===== src/rtl/snn_fixed_pkg.sv =====
// snn_fixed_pkg: Q1.15 fixed-point helpers and FSM states shared by the SNN datapath
package snn_fixed_pkg;
  localparam logic [15:0] Q15_MAX = 16'h7fff;
  localparam logic [15:0] Q15_MIN = 16'h8001;
  typedef enum logic [1:0] {IDLE, ACCUM, SCALE} state_t;
  // Sign-magnitude product so rounding is symmetric (truncation toward zero)
  function automatic logic [15:0] q15_mul(input logic [15:0] a, input logic [15:0] b);
    logic [15:0] ma, mb, m16;
    logic [31:0] p;
    logic [16:0] m;
    ma = a[15] ? -a : a;
    mb = b[15] ? -b : b;
    p = ma * mb;
    m = 17'(p >> 15);
    m16 = m > 17'd32767 ? 16'h7fff : m[15:0];
    return (a[15] ^ b[15]) ? -m16 : m16;
  endfunction
  // 8000 is never produced: the neuron multiplier treats it as a zero-magnitude operand
  function automatic logic [15:0] q15_sat_add(input logic [15:0] a, input logic [15:0] b);
    logic signed [16:0] s;
    s = {a[15], a} + {b[15], b};
    return s > 17'sd32767 ? Q15_MAX : s < -17'sd32767 ? Q15_MIN : s[15:0];
  endfunction
endpackage


===== src/rtl/syn_weight_rf.sv =====
// syn_weight_rf: N_SYN x 16 weight register file, sync clear, one write port, comb read
module syn_weight_rf #(
  parameter int N_SYN = 8
) (
  input  logic                     clk,
  input  logic                     rst_n,
  input  logic                     wr_en_i,
  input  logic [$clog2(N_SYN)-1:0] wr_addr_i,
  input  logic [15:0]              wr_data_i,
  input  logic [$clog2(N_SYN)-1:0] rd_addr_i,
  output logic [15:0]              rd_data_o
);
  logic [15:0] mem [N_SYN];
  always_ff @(posedge clk)
    if (!rst_n)
      for (int i = 0; i < N_SYN; i++) mem[i] <= '0;
    else if (wr_en_i)
      mem[wr_addr_i] <= wr_data_i;
  assign rd_data_o = mem[rd_addr_i];
endmodule


===== src/rtl/syn_current_accum.sv =====
// syn_current_accum: serial decaying synaptic-current accumulator, one synapse per clock
module syn_current_accum
  import snn_fixed_pkg::*;
#(
  parameter int          N_SYN   = 8,
  parameter logic [15:0] DECAY   = 16'h7ae1,
  parameter logic [15:0] H_SCALE = 16'h0148,
  parameter logic [15:0] I_BIAS  = 16'h0000
) (
  input  logic                     clk,
  input  logic                     rst_n,
  input  logic                     step_i,
  input  logic [N_SYN-1:0]         spike_vec_i,
  input  logic                     wr_en_i,
  input  logic [$clog2(N_SYN)-1:0] wr_addr_i,
  input  logic [15:0]              wr_data_i,
  output logic [15:0]              i_syn_o,
  output logic [15:0]              i_mul_h_o,
  output logic                     valid_o,
  output logic                     busy_o,
  output logic                     overrun_o
);
  localparam int IW = $clog2(N_SYN);
  state_t state, state_nx;
  logic [N_SYN-1:0] snap;
  logic [15:0] acc, w_rd, biased;
  logic [IW-1:0] idx;
  syn_weight_rf #(.N_SYN(N_SYN)) u_rf (
    .clk       (clk),
    .rst_n     (rst_n),
    .wr_en_i   (wr_en_i),
    .wr_addr_i (wr_addr_i),
    .wr_data_i (wr_data_i),
    .rd_addr_i (idx),
    .rd_data_o (w_rd)
  );
  always_ff @(posedge clk)
    state <= !rst_n ? IDLE : state_nx;
  always_comb
    state_nx = state == IDLE  ? (step_i ? ACCUM : IDLE) :
               state == ACCUM ? (idx == IW'(N_SYN - 1) ? SCALE : ACCUM) : IDLE;
  always_comb
    busy_o = state != IDLE;
  assign biased = q15_sat_add(acc, I_BIAS);
  always_ff @(posedge clk)
    if (!rst_n) begin
      snap      <= '0;
      acc       <= '0;
      idx       <= '0;
      i_syn_o   <= '0;
      i_mul_h_o <= '0;
      valid_o   <= 1'b0;
      overrun_o <= 1'b0;
    end else begin
      valid_o <= 1'b0;
      if (step_i && busy_o) overrun_o <= 1'b1;
      if (state == IDLE && step_i) begin
        snap <= spike_vec_i;
        acc  <= q15_mul(i_syn_o, DECAY);
        idx  <= '0;
      end
      if (state == ACCUM) begin
        if (snap[idx]) acc <= q15_sat_add(acc, w_rd);
        idx <= idx + 1'b1;
      end
      if (state == SCALE) begin
        i_syn_o   <= biased;
        i_mul_h_o <= q15_mul(biased, H_SCALE);
        valid_o   <= 1'b1;
      end
    end
endmodule


===== config.mk =====
export PLATFORM = asap7
export DESIGN_NAME = syn_current_accum
export DESIGN_NICKNAME = d
export VERILOG_FILES = /design/src/rtl/snn_fixed_pkg.sv /design/src/rtl/syn_weight_rf.sv /design/src/rtl/syn_current_accum.sv
export SDC_FILE = /design/constraint.sdc
export NUM_CORES = 1
export LEC_CHECK = 0
export BUFFER_PORTS_ARGS = -buffer_cell BUFx2_ASAP7_75t_R
export CORE_MARGIN = 1.2
export CORE_UTILIZATION = 48
export CORNER = TC
export CTS_BUF_LIST = BUFx4_ASAP7_75t_R BUFx8_ASAP7_75t_R
export DETAILED_ROUTE_END_ITERATION = 12
export GPL_TIMING_DRIVEN = 0
export PLACE_DENSITY_LB_ADDON = 0.15
export SLEW_MARGIN = 20
export SYNTH_ARGS = -nofsm -noshare
export SYNTH_HDL_FRONTEND = slang
export SYNTH_SLANG_ARGS = --single-unit

===== constraint.sdc =====
# times in ps, capacitances in fF
create_clock -name clk -period 1150 [get_ports clk]
set_input_delay 172.5 -clock clk [delete_from_list [all_inputs] [get_ports clk]]
set_output_delay 172.5 -clock clk [all_outputs]
set_load 1 [all_outputs]

==> results of run 1 <==
-- cell families (layout without fill, tap and decap cells) --
group	Yosys count	count (layout)	share of synthesized area, %
AO/OA/AOI/OAI	512	512	22.0
XOR/XNOR	184	184	11.7
adder cells (fa/ha/maj)	117	117	8.71
buffers and inverters	461	570	9.73
flip-flops	188	188	21.6
AND/OR/NAND/NOR	723	723	26.2
-- power by group through the flow --
stage          logic [W]  registers (W)  clock network [W]
4_1_cts         0.000153       0.000204           0.000140
3_5_place_dp    0.000153       0.000212                  0
5_1_grt         0.000161       0.000204           0.000145
3_3_place_gp    0.000151       0.000212                  0
6_report        0.000154       0.000204           0.000139
2_1_floorplan   0.000133       0.000211                  0
-- metal layers --
metal,share of wire (%),track usage [%],vias up
M1,-,-,7289
M2,40,27.3,10900
M3,50,23.3,1085
M4,8.9,2.20,67
M5,1.0,1.45,0
M6,0,0,0
M7,0,0,-
-- cell usage after synthesis (8+ instances only) --
master      n  area [µm²]
AOI21x1    29        3.38
AO221x1    10        1.46
MAJx2      25        3.28
BUFx3       8       0.700
FAx1       92        18.8
AND3x1    195        17.1
BUFx2     109        7.95
INVx1     331        14.5
OR4x1      12        1.22
OR5x1      12        1.40
XOR2x2     38        6.09
AND4x1     19        1.94
OA31x2      8        1.75
NOR3x1     10        1.60
NOR2x1     63        5.51
XNOR2x2   141        22.6
OA211x2   120        14.0
NAND2x1   159        13.9
OAI21x1    24        2.80
AOI211x1   13        2.27
OR3x1     104        9.10
OA21x2     51        5.21
AND2x2     89        7.79
OR2x2      38        3.32
AO21x1    229        20.0
DFFHQNx1  188        54.8
-- state kept, by name, summed over array words and instances (netlist names), named ones only --
| register | cells |
|---|---|
| valid_o | 1 |
| idx | 3 |
| u_rf.mem | 128 |
| overrun_o | 1 |
| acc | 16 |
| i_syn_o | 16 |
| i_mul_h_o | 10 |
| snap | 8 |
| state | 2 |
-- cell type report --
type | count | share of cell area, %
buffer | 125 | 3.64
tap | 168 | 1.82
timing repair buffer | 77 | 2.15
sequential | 188 | 20.4
multi-input combinational | 1536 | 64.6
clock inverter | 15 | 0.818
clock buffer | 17 | 1.10
inverter | 336 | 5.54
-- through the flow --
| step | instances | power [W] | worst slack [ps] | utilization [%] |
|---|---|---|---|---|
| 5_1_grt | 2462 | 0.000510 | 0.862 | 51.8 |
| 2_1_floorplan | 2185 | 0.000344 | 90.2 | - |
| 3_3_place_gp | 2418 | 0.000363 | 9.04 | 50.6 |
| 6_report | 2462 | 0.000497 | 44.0 | 51.8 |
| 4_1_cts | 2450 | 0.000497 | 4.65 | 51.6 |
| 3_5_place_dp | 2418 | 0.000365 | 7.87 | 50.6 |
-- worst paths after layout --
kind | startpoint | to | slack (ps) | depth (start not counted)
worst max-delay path | i_syn_o[2]$_SDFFE_PN0P_ | acc[13]$_SDFF_PN0_ | 44 | 27
worst min-delay path | i_mul_h_o[8]$_SDFFE_PN0P_ | i_mul_h_o[8]$_SDFFE_PN0P_ | 66 | 2
worst max register to register | i_syn_o[2]$_SDFFE_PN0P_ | acc[13]$_SDFF_PN0_ | 44 | 27
worst min register to register | i_mul_h_o[8]$_SDFFE_PN0P_ | i_mul_h_o[8]$_SDFFE_PN0P_ | 66 | 2
-- worst max-delay path: cells and delay by family (launching register included) --
kind            cells  cell delay [ps]
simple gates        7              254
compound gates      6              202
xor+xnor            4              154
flops               1               68
fa+ha+maj           4              273
buf+inv             6              140
-- placed cells by master (no fill, tap or decap), drive strengths merged, types with 5 or more instances in the layout --
cell    count
FA         92
OR2        40
AOI221      5
NOR3       11
AOI21      29
OAI21      24
NAND2     159
NAND3       5
NOR2       63
OR5        12
OA31        8
AND4       24
OA211     120
AND2       90
DFFHQN    188
INV       348
OA21       51
AO32        7
AOI211     13
AO221      10
AO31        5
OR4        12
OR3       104
MAJ        25
AND3      195
AO21      229
AND5        8
BUF       219
XOR2       38
XNOR2     146
-- timing repair --
item | 4_1_cts | 5_1_grt
setup buffers | 0 | 12
gates resized for setup | 0 | 4
setup endpoints to repair | 0 | 7
==> reports/qor.yml, run 1 <==
place:
  dp_hpwl_um: 4770
  io_buffers: 65
  gp_congestion: 0.578
  placed_cell_area_um2: 263
pwr:
  p_sw_w: 0.000168
  p_clk_share_pct: 28.0
  ir_worst_vdd_uv: 913
  p_per_area_mw_per_mm2: 1850
  p_int_w: 0.000329
  p_leak_nw: 283
  combinationalPowerShare_pct: 31.0
  seq_power_share_pct: 41.0
  switching_share_pct: 33.7
drt:
  wl_m3_um: 3030
  drtIter0Drc: 391
  dr.pass1.iters: 4
  wl_m2_um: 2420
  drt-wirelength-per-cell_um: 2.46
  vias: 19400
  drt_wl_total_um: 6060
  route.detailed.drc: 0
  final_antenna_net_count: 0
  avgViaCountPerCell: 7.87
  m4_wirelength_um: 536
final_layout:
  multi_input_area_um2: 174
  seq_area_um2: 54.8
  syn_to_final_growth_pct: 6.29
  nets: 2404
  fin_area_um2: 269
  n_antenna_cell: 0
  drive_gt1_share_pct: 33.7
  fill_cells: 2857
clock_network:
  cts_tree: "built"
  cts.sinks: 188
  cts_buffers: 17
  clock-root-buffer: "BUFx8"
  clk_path_buf_depth: 2
  clk_pin_slew_ps: 20
  htreeDepth: 4
  clock_latency_ps: 72
  cts_hold_buf: 0
run_status:
  status: "finished clean"
floorplanning:
  start_util_pct: 48.8
  die-area_um2: 644
  rows: 84
  coreArea_um2: 519
  ios: 66
  fp.dieH_um: 25.4
  fp.dieW_um: 25.4
yosys:
  syn_inst: 2185
  avgSynthCellArea_um2: 0.116
  ys_warn_count: 1
  synth_area_um2: 253
  async_flop_share_pct: 0
  synth_cell_types: 47
  seq_area_frac_synth_pct: 21.6
  synth_ff_type: "DFFHQNx1"
  synth-seq-cells: 188
  syn-num-nets: 2308
setup_path:
  critPathSlowestCell: "FAx1"
  cp_slowest_stage_delay_ps: 81
  worst_setup_path_end_kind: "register"
  critPathKind: "register to register"
  cp_data_required_time_ps: 1211
  start_kind: "register"
  cp_data_arrival_time_ps: 1167
  path_common_cell: "FAx1"
  worst-path-max-fanout: 10
sta:
  drv_slew: 0
  tightest_slew_ps: 148
  fin_setup_tns_ps: 0
  fin_crit_sh_pct: 96.2
  whs_ps: 66.0
  finalClockSkew_ps: 9.46
  fmax_ghz: 0.904
  slew_headroom_pct: 53.6
  fin_crit_ps: 1106
  rsz0062_at_grt: "false"
  final-setup-viol-count: 0
  final-hold-violation-count: 0
global_routing:
  grtUsageTotal_pct: 11.2
  grt_max_degree: 19
  grt_pass1_vias: 17100
  globalRouteOverflowTotal: 0
  grt_pass1_wl_um: 9240
job:
  cap_violations: 0
worst_hold_path:
  hold_class: "register to register"
Power figures use the tool's default switching activity.
==> run 2, diff against run 1 <==
- CORE_UTILIZATION: 48 -> 45
- clock period: 1150 -> 1140 ps (I/O delays scaled with it)
==> reports/qor.yml, run 2 (synthesis results as in run 1) <==
place:
  io_buffers: 65  # unchanged
  dp_hpwl_um: 4910  # +2.8%
  place_ws_ps: -30.9  # -38.7 ps
  dp.cells: 2424  # +0.25%
  placed_cell_area_um2: 263  # about the same
  gp_congestion: 0.590  # +2.0%
drt:
  avgViaCountPerCell: 7.84  # -0.35%
  vias: 19400  # -0.031%
  drt-wirelength-per-cell_um: 2.52  # +2.5%
  dr.pass1.iters: 4  # unchanged
  drtIter0Drc: 478  # +22%
  drt_wl_total_um: 6230  # +2.8%
  final_antenna_net_count: 0  # unchanged
  route.detailed.drc: 0  # unchanged
run_status:
  status: "finished clean"
sta:
  final-hold-violation-count: 0  # unchanged
  fin_crit_sh_pct: 96.9  # +0.78 points
  slew_headroom_pct: 53.6  # about the same
  fin_crit_ps: 1105  # -0.760 ps
  rsz0062_at_grt: "false"
  drv_slew: 0  # unchanged
  finalClockSkew_ps: 8.22  # -1.25 ps
  final-setup-viol-count: 0  # unchanged
  setup_slack_ps: 34.8  # -9.24 ps
  fmax_ghz: 0.905  # about the same
  tightest_slew_ps: 148  # +0.0209 ps
  whs_ps: 64.8  # -1.17 ps
global_routing:
  globalRouteOverflowTotal: 0  # unchanged
  grtUsageTotal_pct: 10.9  # -0.36 points
  grt_pass1_vias: 17200  # +0.52%
  grt_max_degree: 19  # unchanged
  grt_pass1_wl_um: 9350  # +1.2%
setup_path:
  start_kind: "register"
  cp_data_arrival_time_ps: 1161  # -6 ps
  worst_setup_path_end_kind: "register"
  critPathKind: "register to register"
  worst-path-max-fanout: 10  # unchanged
  ff2ff_path_depth: 24  # -11%
  cp_data_required_time_ps: 1196  # -15 ps
clock_network:
  cts_buffers: 17  # unchanged
  clk_pin_slew_ps: 20  # about the same
  clock_latency_ps: 71  # about the same
  clock-root-buffer: "BUFx8"
  cts_hold_buf: 0  # unchanged
  htreeDepth: 4  # unchanged
  cts_tree: "built"
  clk_path_buf_depth: 2  # unchanged
  cts.sinks: 188  # unchanged
floorplanning:
  start_util_pct: 45.6  # -3.2 points
  ios: 66  # unchanged
  rows: 87  # +3.6%
  fp.dieW_um: 26.1  # +3.0%
  coreArea_um2: 556  # +7.0%
  die-area_um2: 683  # +6.0%
  fp.dieH_um: 26.1  # +3.0%
final_layout:
  fin_area_um2: 271  # +0.53%
  largest_register_ffs: 128  # unchanged
  mostFrequentLayoutCell: "INVx1"
  fill_cells: 2974  # +4.1%
  nets: 2407  # +0.12%
  seq_area_um2: 54.8  # unchanged
  top_register: "u_rf.mem"
  drive_gt1_share_pct: 33.8  # about the same
  n_antenna_cell: 0  # unchanged
  instances_no_fill: 2470  # +0.32%
  syn_to_final_growth_pct: 6.85
  final_cell_mix: "329 x INVx1, 229 x AO21x1, 195 x AND3x1, 188 x DFFHQNx1, 172 x BUFx2"
  reg_top3: "u_rf.mem (128), acc (16), i_syn_o (16)"
  multi_input_area_um2: 174  # unchanged
pwr:
  p_sw_w: 0.000170  # +1.7%
  p_int_w: 0.000332  # +0.88%
  switching_share_pct: 33.9  # +0.18 points
  p_per_area_mw_per_mm2: 1860  # +0.62%
  ir_worst_vdd_uv: 1100  # +21%
  seq_power_share_pct: 40.9  # about the same
  p_leak_nw: 283  # +0.20%
  p_clk_share_pct: 28.1  # about the same
  power.total_w: 0.000503  # +1.2%
  combinationalPowerShare_pct: 31.0  # about the same
worst_hold_path:
  holdPathStages: 2  # unchanged
  hold_class: "register to register"
job:
  cap_violations: 0  # unchanged
==> run 2: final timing paths <==
check	slack, ps	from	endpoint
max	35	i_syn_o[2]$_SDFFE_PN0P_	acc[14]$_SDFF_PN0_
min	65	i_mul_h_o[8]$_SDFFE_PN0P_	i_mul_h_o[8]$_SDFFE_PN0P_
max reg2reg	35	i_syn_o[2]$_SDFFE_PN0P_	acc[14]$_SDFF_PN0_
min reg2reg	65	i_mul_h_o[8]$_SDFFE_PN0P_	i_mul_h_o[8]$_SDFFE_PN0P_
==> run 2: per-stage QoR <==
stage	utilization [%]	setup TNS [ps]
after floorplan	-	0
after global placement	47.4	-28.4
after detailed placement	47.4	-73.9
after CTS	48.5	0
after global routing	48.7	0
final	48.7	0
==> run 2: per-layer routing <==
metal	wire [µm]	GRT usage (%)	vias up
M7	0	0	-
M6	0	0	0
M5	80	1.30	0
M4	495	1.94	66
M3	3160	23.1	1025
M2	2490	26.0	11000
M1	-	-	7297
==> run 2: cell type report <==
| cell class | count | area share (%) |
|---|---|---|
| buffer | 125 | 3.63 |
| multi-input combinational | 1536 | 64.2 |
| sequential | 188 | 20.3 |
| clock buffer | 17 | 1.10 |
| timing repair buffer | 80 | 2.24 |
| clock inverter | 14 | 1.18 |
| tap | 174 | 1.87 |
| inverter | 336 | 5.51 |
==> run 2: power by group through the flow <==
stage / combinational, W / clock, W / sequential [W]
2_1_floorplan: 0.000134 / 0 / 0.000213
3_3_place_gp: 0.000154 / 0 / 0.000214
3_5_place_dp: 0.000155 / 0 / 0.000214
4_1_cts: 0.000155 / 0.000141 / 0.000206
5_1_grt: 0.000163 / 0.000147 / 0.000206
6_report: 0.000156 / 0.000141 / 0.000206
==> run 2: what timing repair did <==
| item | CTS | global route |
|---|---|---|
| endpoints found under the setup margin | 6 | 7 |
| setup buffers | 5 | 10 |
| gates resized for setup | 0 | 4 |
| pin swaps | 3 | 15 |
==> run 2: worst max-delay path, stage by stage, from the launching register on <==
cell      delay (ps)
DFFHQNx1          69
BUFx6f            29
AND5x2            48
AND4x2            44
AO21x1            23
XNOR2x2           39
BUFx2             39
XNOR2x2           38
FAx1              67
FAx1              89
FAx1             132
NOR2x1            32
AND2x2            28
OAI21x1           10
OA211x2           45
OR5x1             54
OA211x2           45
OA211x2           36
XNOR2x2           33
AND5x2            42
AND4x1            38
BUFx6f            22
AND5x2            40
AO21x1            17
OA211x2           26
==> run 3, diff against run 2 <==
- CAP_MARGIN: not set -> 20
- CELL_PAD_IN_SITES_DETAIL_PLACEMENT: not set -> 1
- CELL_PAD_IN_SITES_GLOBAL_PLACEMENT: not set -> 2
- CORE_UTILIZATION: 45 -> 42
==> reports/qor.yml, run 3 (synthesis results as in run 1) <==
run_status:
  status: "finished clean"
setup_path:
  worst-path-max-fanout: 10  # unchanged
  cp_data_arrival_time_ps: 1163  # about the same
  ff2ff_path_depth: 27  # +13%
  crit_path_start: "i_syn_o[2]$_SDFFE_PN0P_"
  cp_data_required_time_ps: 1198  # about the same
  cp_slowest_stage_delay_ps: 81  # -51 ps
  start_kind: "register"
  path_buf_inv: 5  # +2
  cp.depth: 27  # +13%
  crit_family: "simple AND/OR/NAND/NOR gates"
  r2r_start: "i_syn_o[2]$_SDFFE_PN0P_"
  critPathKind: "register to register"
  worst_setup_path_end_kind: "register"
  path_common_cell: "FAx1"
  critPathSlowestCell: "FAx1"
clock_network:
  cts.sinks: 188  # unchanged
  clk_pin_slew_ps: 23  # +2 ps
  cts_tree: "built"
  cts_buffers: 17  # unchanged
  clock-root-buffer: "BUFx8"
  clk_path_buf_depth: 2  # unchanged
  htreeDepth: 4  # unchanged
  clock_latency_ps: 76  # +4 ps
pwr:
  p_clk_share_pct: 29.8  # +1.7 points
  p_sw_w: 0.000180  # +5.6%
  power.total_w: 0.000516  # +2.7%
  p_int_w: 0.000336  # +1.2%
  p_leak_nw: 283  # about the same
  p_per_area_mw_per_mm2: 1910  # +2.6%
  switching_share_pct: 34.9  # +0.97 points
  ir_worst_vdd_uv: 865  # -22%
  combinationalPowerShare_pct: 30.4  # -0.6 points
  seq_power_share_pct: 39.8  # -1.1 points
final_layout:
  syn_to_final_growth_pct: 6.94  # about the same
  final_util_pct: 45.5  # -3.2 points
  largest_register_ffs: 128  # unchanged
  fill_cells: 4052  # +36%
  nets: 2401  # -0.25%
  drive_gt1_share_pct: 33.7  # -0.10 points
  top_register: "u_rf.mem"
  final_cell_mix: "328 x INVx1, 229 x AO21x1, 195 x AND3x1, 188 x DFFHQNx1, 170 x BUFx2"
  reg_top3: "u_rf.mem (128), acc (16), i_syn_o (16)"
  n_antenna_cell: 0  # unchanged
  mostFrequentLayoutCell: "INVx1"
floorplanning:
  rows: 90  # +3.4%
  ios: 66  # unchanged
  fp.dieW_um: 27.0  # +3.2%
  start_util_pct: 42.5  # -3.1 points
  coreArea_um2: 596  # +7.2%
  fp.dieH_um: 27.0  # +3.2%
  die-area_um2: 727  # +6.5%
global_routing:
  grt_pass1_wl_um: 10200  # +8.9%
  grt_max_degree: 21  # +2
  grt_pass1_vias: 18100  # +4.9%
  grtUsageTotal_pct: 11.1  # +0.19 points
  globalRouteOverflowTotal: 0  # unchanged
sta:
  tightest_slew_ps: 155  # +6.35 ps
  drv_slew: 0  # unchanged
  slew_headroom_pct: 51.6  # -2.0 points
  fmax_ghz: 0.905  # about the same
  final-hold-violation-count: 0  # unchanged
  final-setup-viol-count: 0  # unchanged
  fin_crit_ps: 1105  # -0.226 ps
  rsz0062_at_grt: "false"
  setup_slack_ps: 35.0  # +0.226 ps
  finalClockSkew_ps: 11.6  # +3.36 ps
  fin_setup_tns_ps: 0  # unchanged
  fin_crit_sh_pct: 96.9  # about the same
drt:
  vias: 19300  # -0.27%
  dr.pass1.iters: 4  # unchanged
  final_antenna_net_count: 0  # unchanged
  route.detailed.drc: 0  # unchanged
  drt_wl_total_um: 6700  # +7.6%
  drt-wirelength-per-cell_um: 2.71  # +7.6%
  avgViaCountPerCell: 7.82  # -0.31%
  drtIter0Drc: 398  # -17%
worst_hold_path:
  holdPathStages: 2  # unchanged
  holdCritStartpoint: "i_mul_h_o[7]$_SDFFE_PN0P_"
  hold_class: "register to register"
place:
  place_ws_ps: -28.0  # +2.93 ps
  gp_congestion: 0.597  # +1.2%
  io_buffers: 65  # unchanged
  dp_hpwl_um: 5360  # +9.2%
job:
  cap_violations: 0  # unchanged
==> run 3: cell types whose count changed in the layout (fill, tap and decap cells not counted), moves of 2 or more <==
cell	change
INVx4	-3
BUFx3	-5
CKINVDCx5p33	-3
CKINVDCx6p67	-2
BUFx2	-2
INVx6	+2
CKINVDCx8	+4
CKINVDCx10	+2
==> run 3: through the flow <==
step / hold slack, ps / instances / area, µm²
floorplan: 65.9 / 2185 / 253
global placement: 64.2 / 2430 / 263
detailed placement: 65.0 / 2430 / 263
CTS: 66.5 / 2466 / 270
global route: 69.6 / 2471 / 271
finish: 66.2 / 2471 / 271
==> run 3: power groups by stage <==
stage | Clock [W] | Combinational [W] | Sequential, W
6_report | 0.000154 | 0.000157 | 0.000205
5_1_grt | 0.000161 | 0.000165 | 0.000206
4_1_cts | 0.000155 | 0.000157 | 0.000206
3_5_place_dp | 0 | 0.000157 | 0.000214
3_3_place_gp | 0 | 0.000155 | 0.000214
2_1_floorplan | 0 | 0.000134 | 0.000213
==> run 3: path summary, 6_finish.rpt <==
kind              slack, ps                   endpoint
hold reg to reg          66  i_mul_h_o[7]$_SDFFE_PN0P_
setup reg to reg         35         acc[14]$_SDFF_PN0_
hold / removal           66  i_mul_h_o[7]$_SDFFE_PN0P_
setup / recovery         35         acc[14]$_SDFF_PN0_
==> run 3: repair_timing <==
action | 4_1_cts | 5_1_grt
pin swaps | 6 | 15
endpoints found under the setup margin | 7 | 8
setup buffers | 4 | 6
hold buffers | 0 | 0
hold endpoints to repair | 0 | 0
gates resized for setup | 1 | 7
==> run 3: worst min-delay path: cells and delay by family (launching register included) <==
family / cells / cell delay, ps
AOI/OAI and AO/OA: 1 / 22
DFF: 1 / 49
buffers and inverters: 1 / 10
==> run 3: per-layer routing <==
| layer | vias up | wire [µm] | track usage, % |
|---|---|---|---|
| M7 | - | 2 | 0 |
| M6 | 2 | 0 | 0 |
| M5 | 2 | 83 | 1.57 |
| M4 | 81 | 366 | 1.71 |
| M3 | 734 | 3440 | 23.7 |
| M2 | 11200 | 2810 | 26.3 |
| M1 | 7284 | - | - |
==> run 3: final cells by class <==
type | instances | area, µm² | share of cell area, %
tap | 180 | 5.25 | 1.94
multi-input combinational | 1536 | 174 | 64.2
timing repair buffer | 75 | 5.61 | 2.07
inverter | 336 | 14.9 | 5.51
clock buffer | 18 | 3.08 | 1.14
clock inverter | 14 | 3.56 | 1.31
buffer | 124 | 9.81 | 3.62
sequential | 188 | 54.8 | 20.2
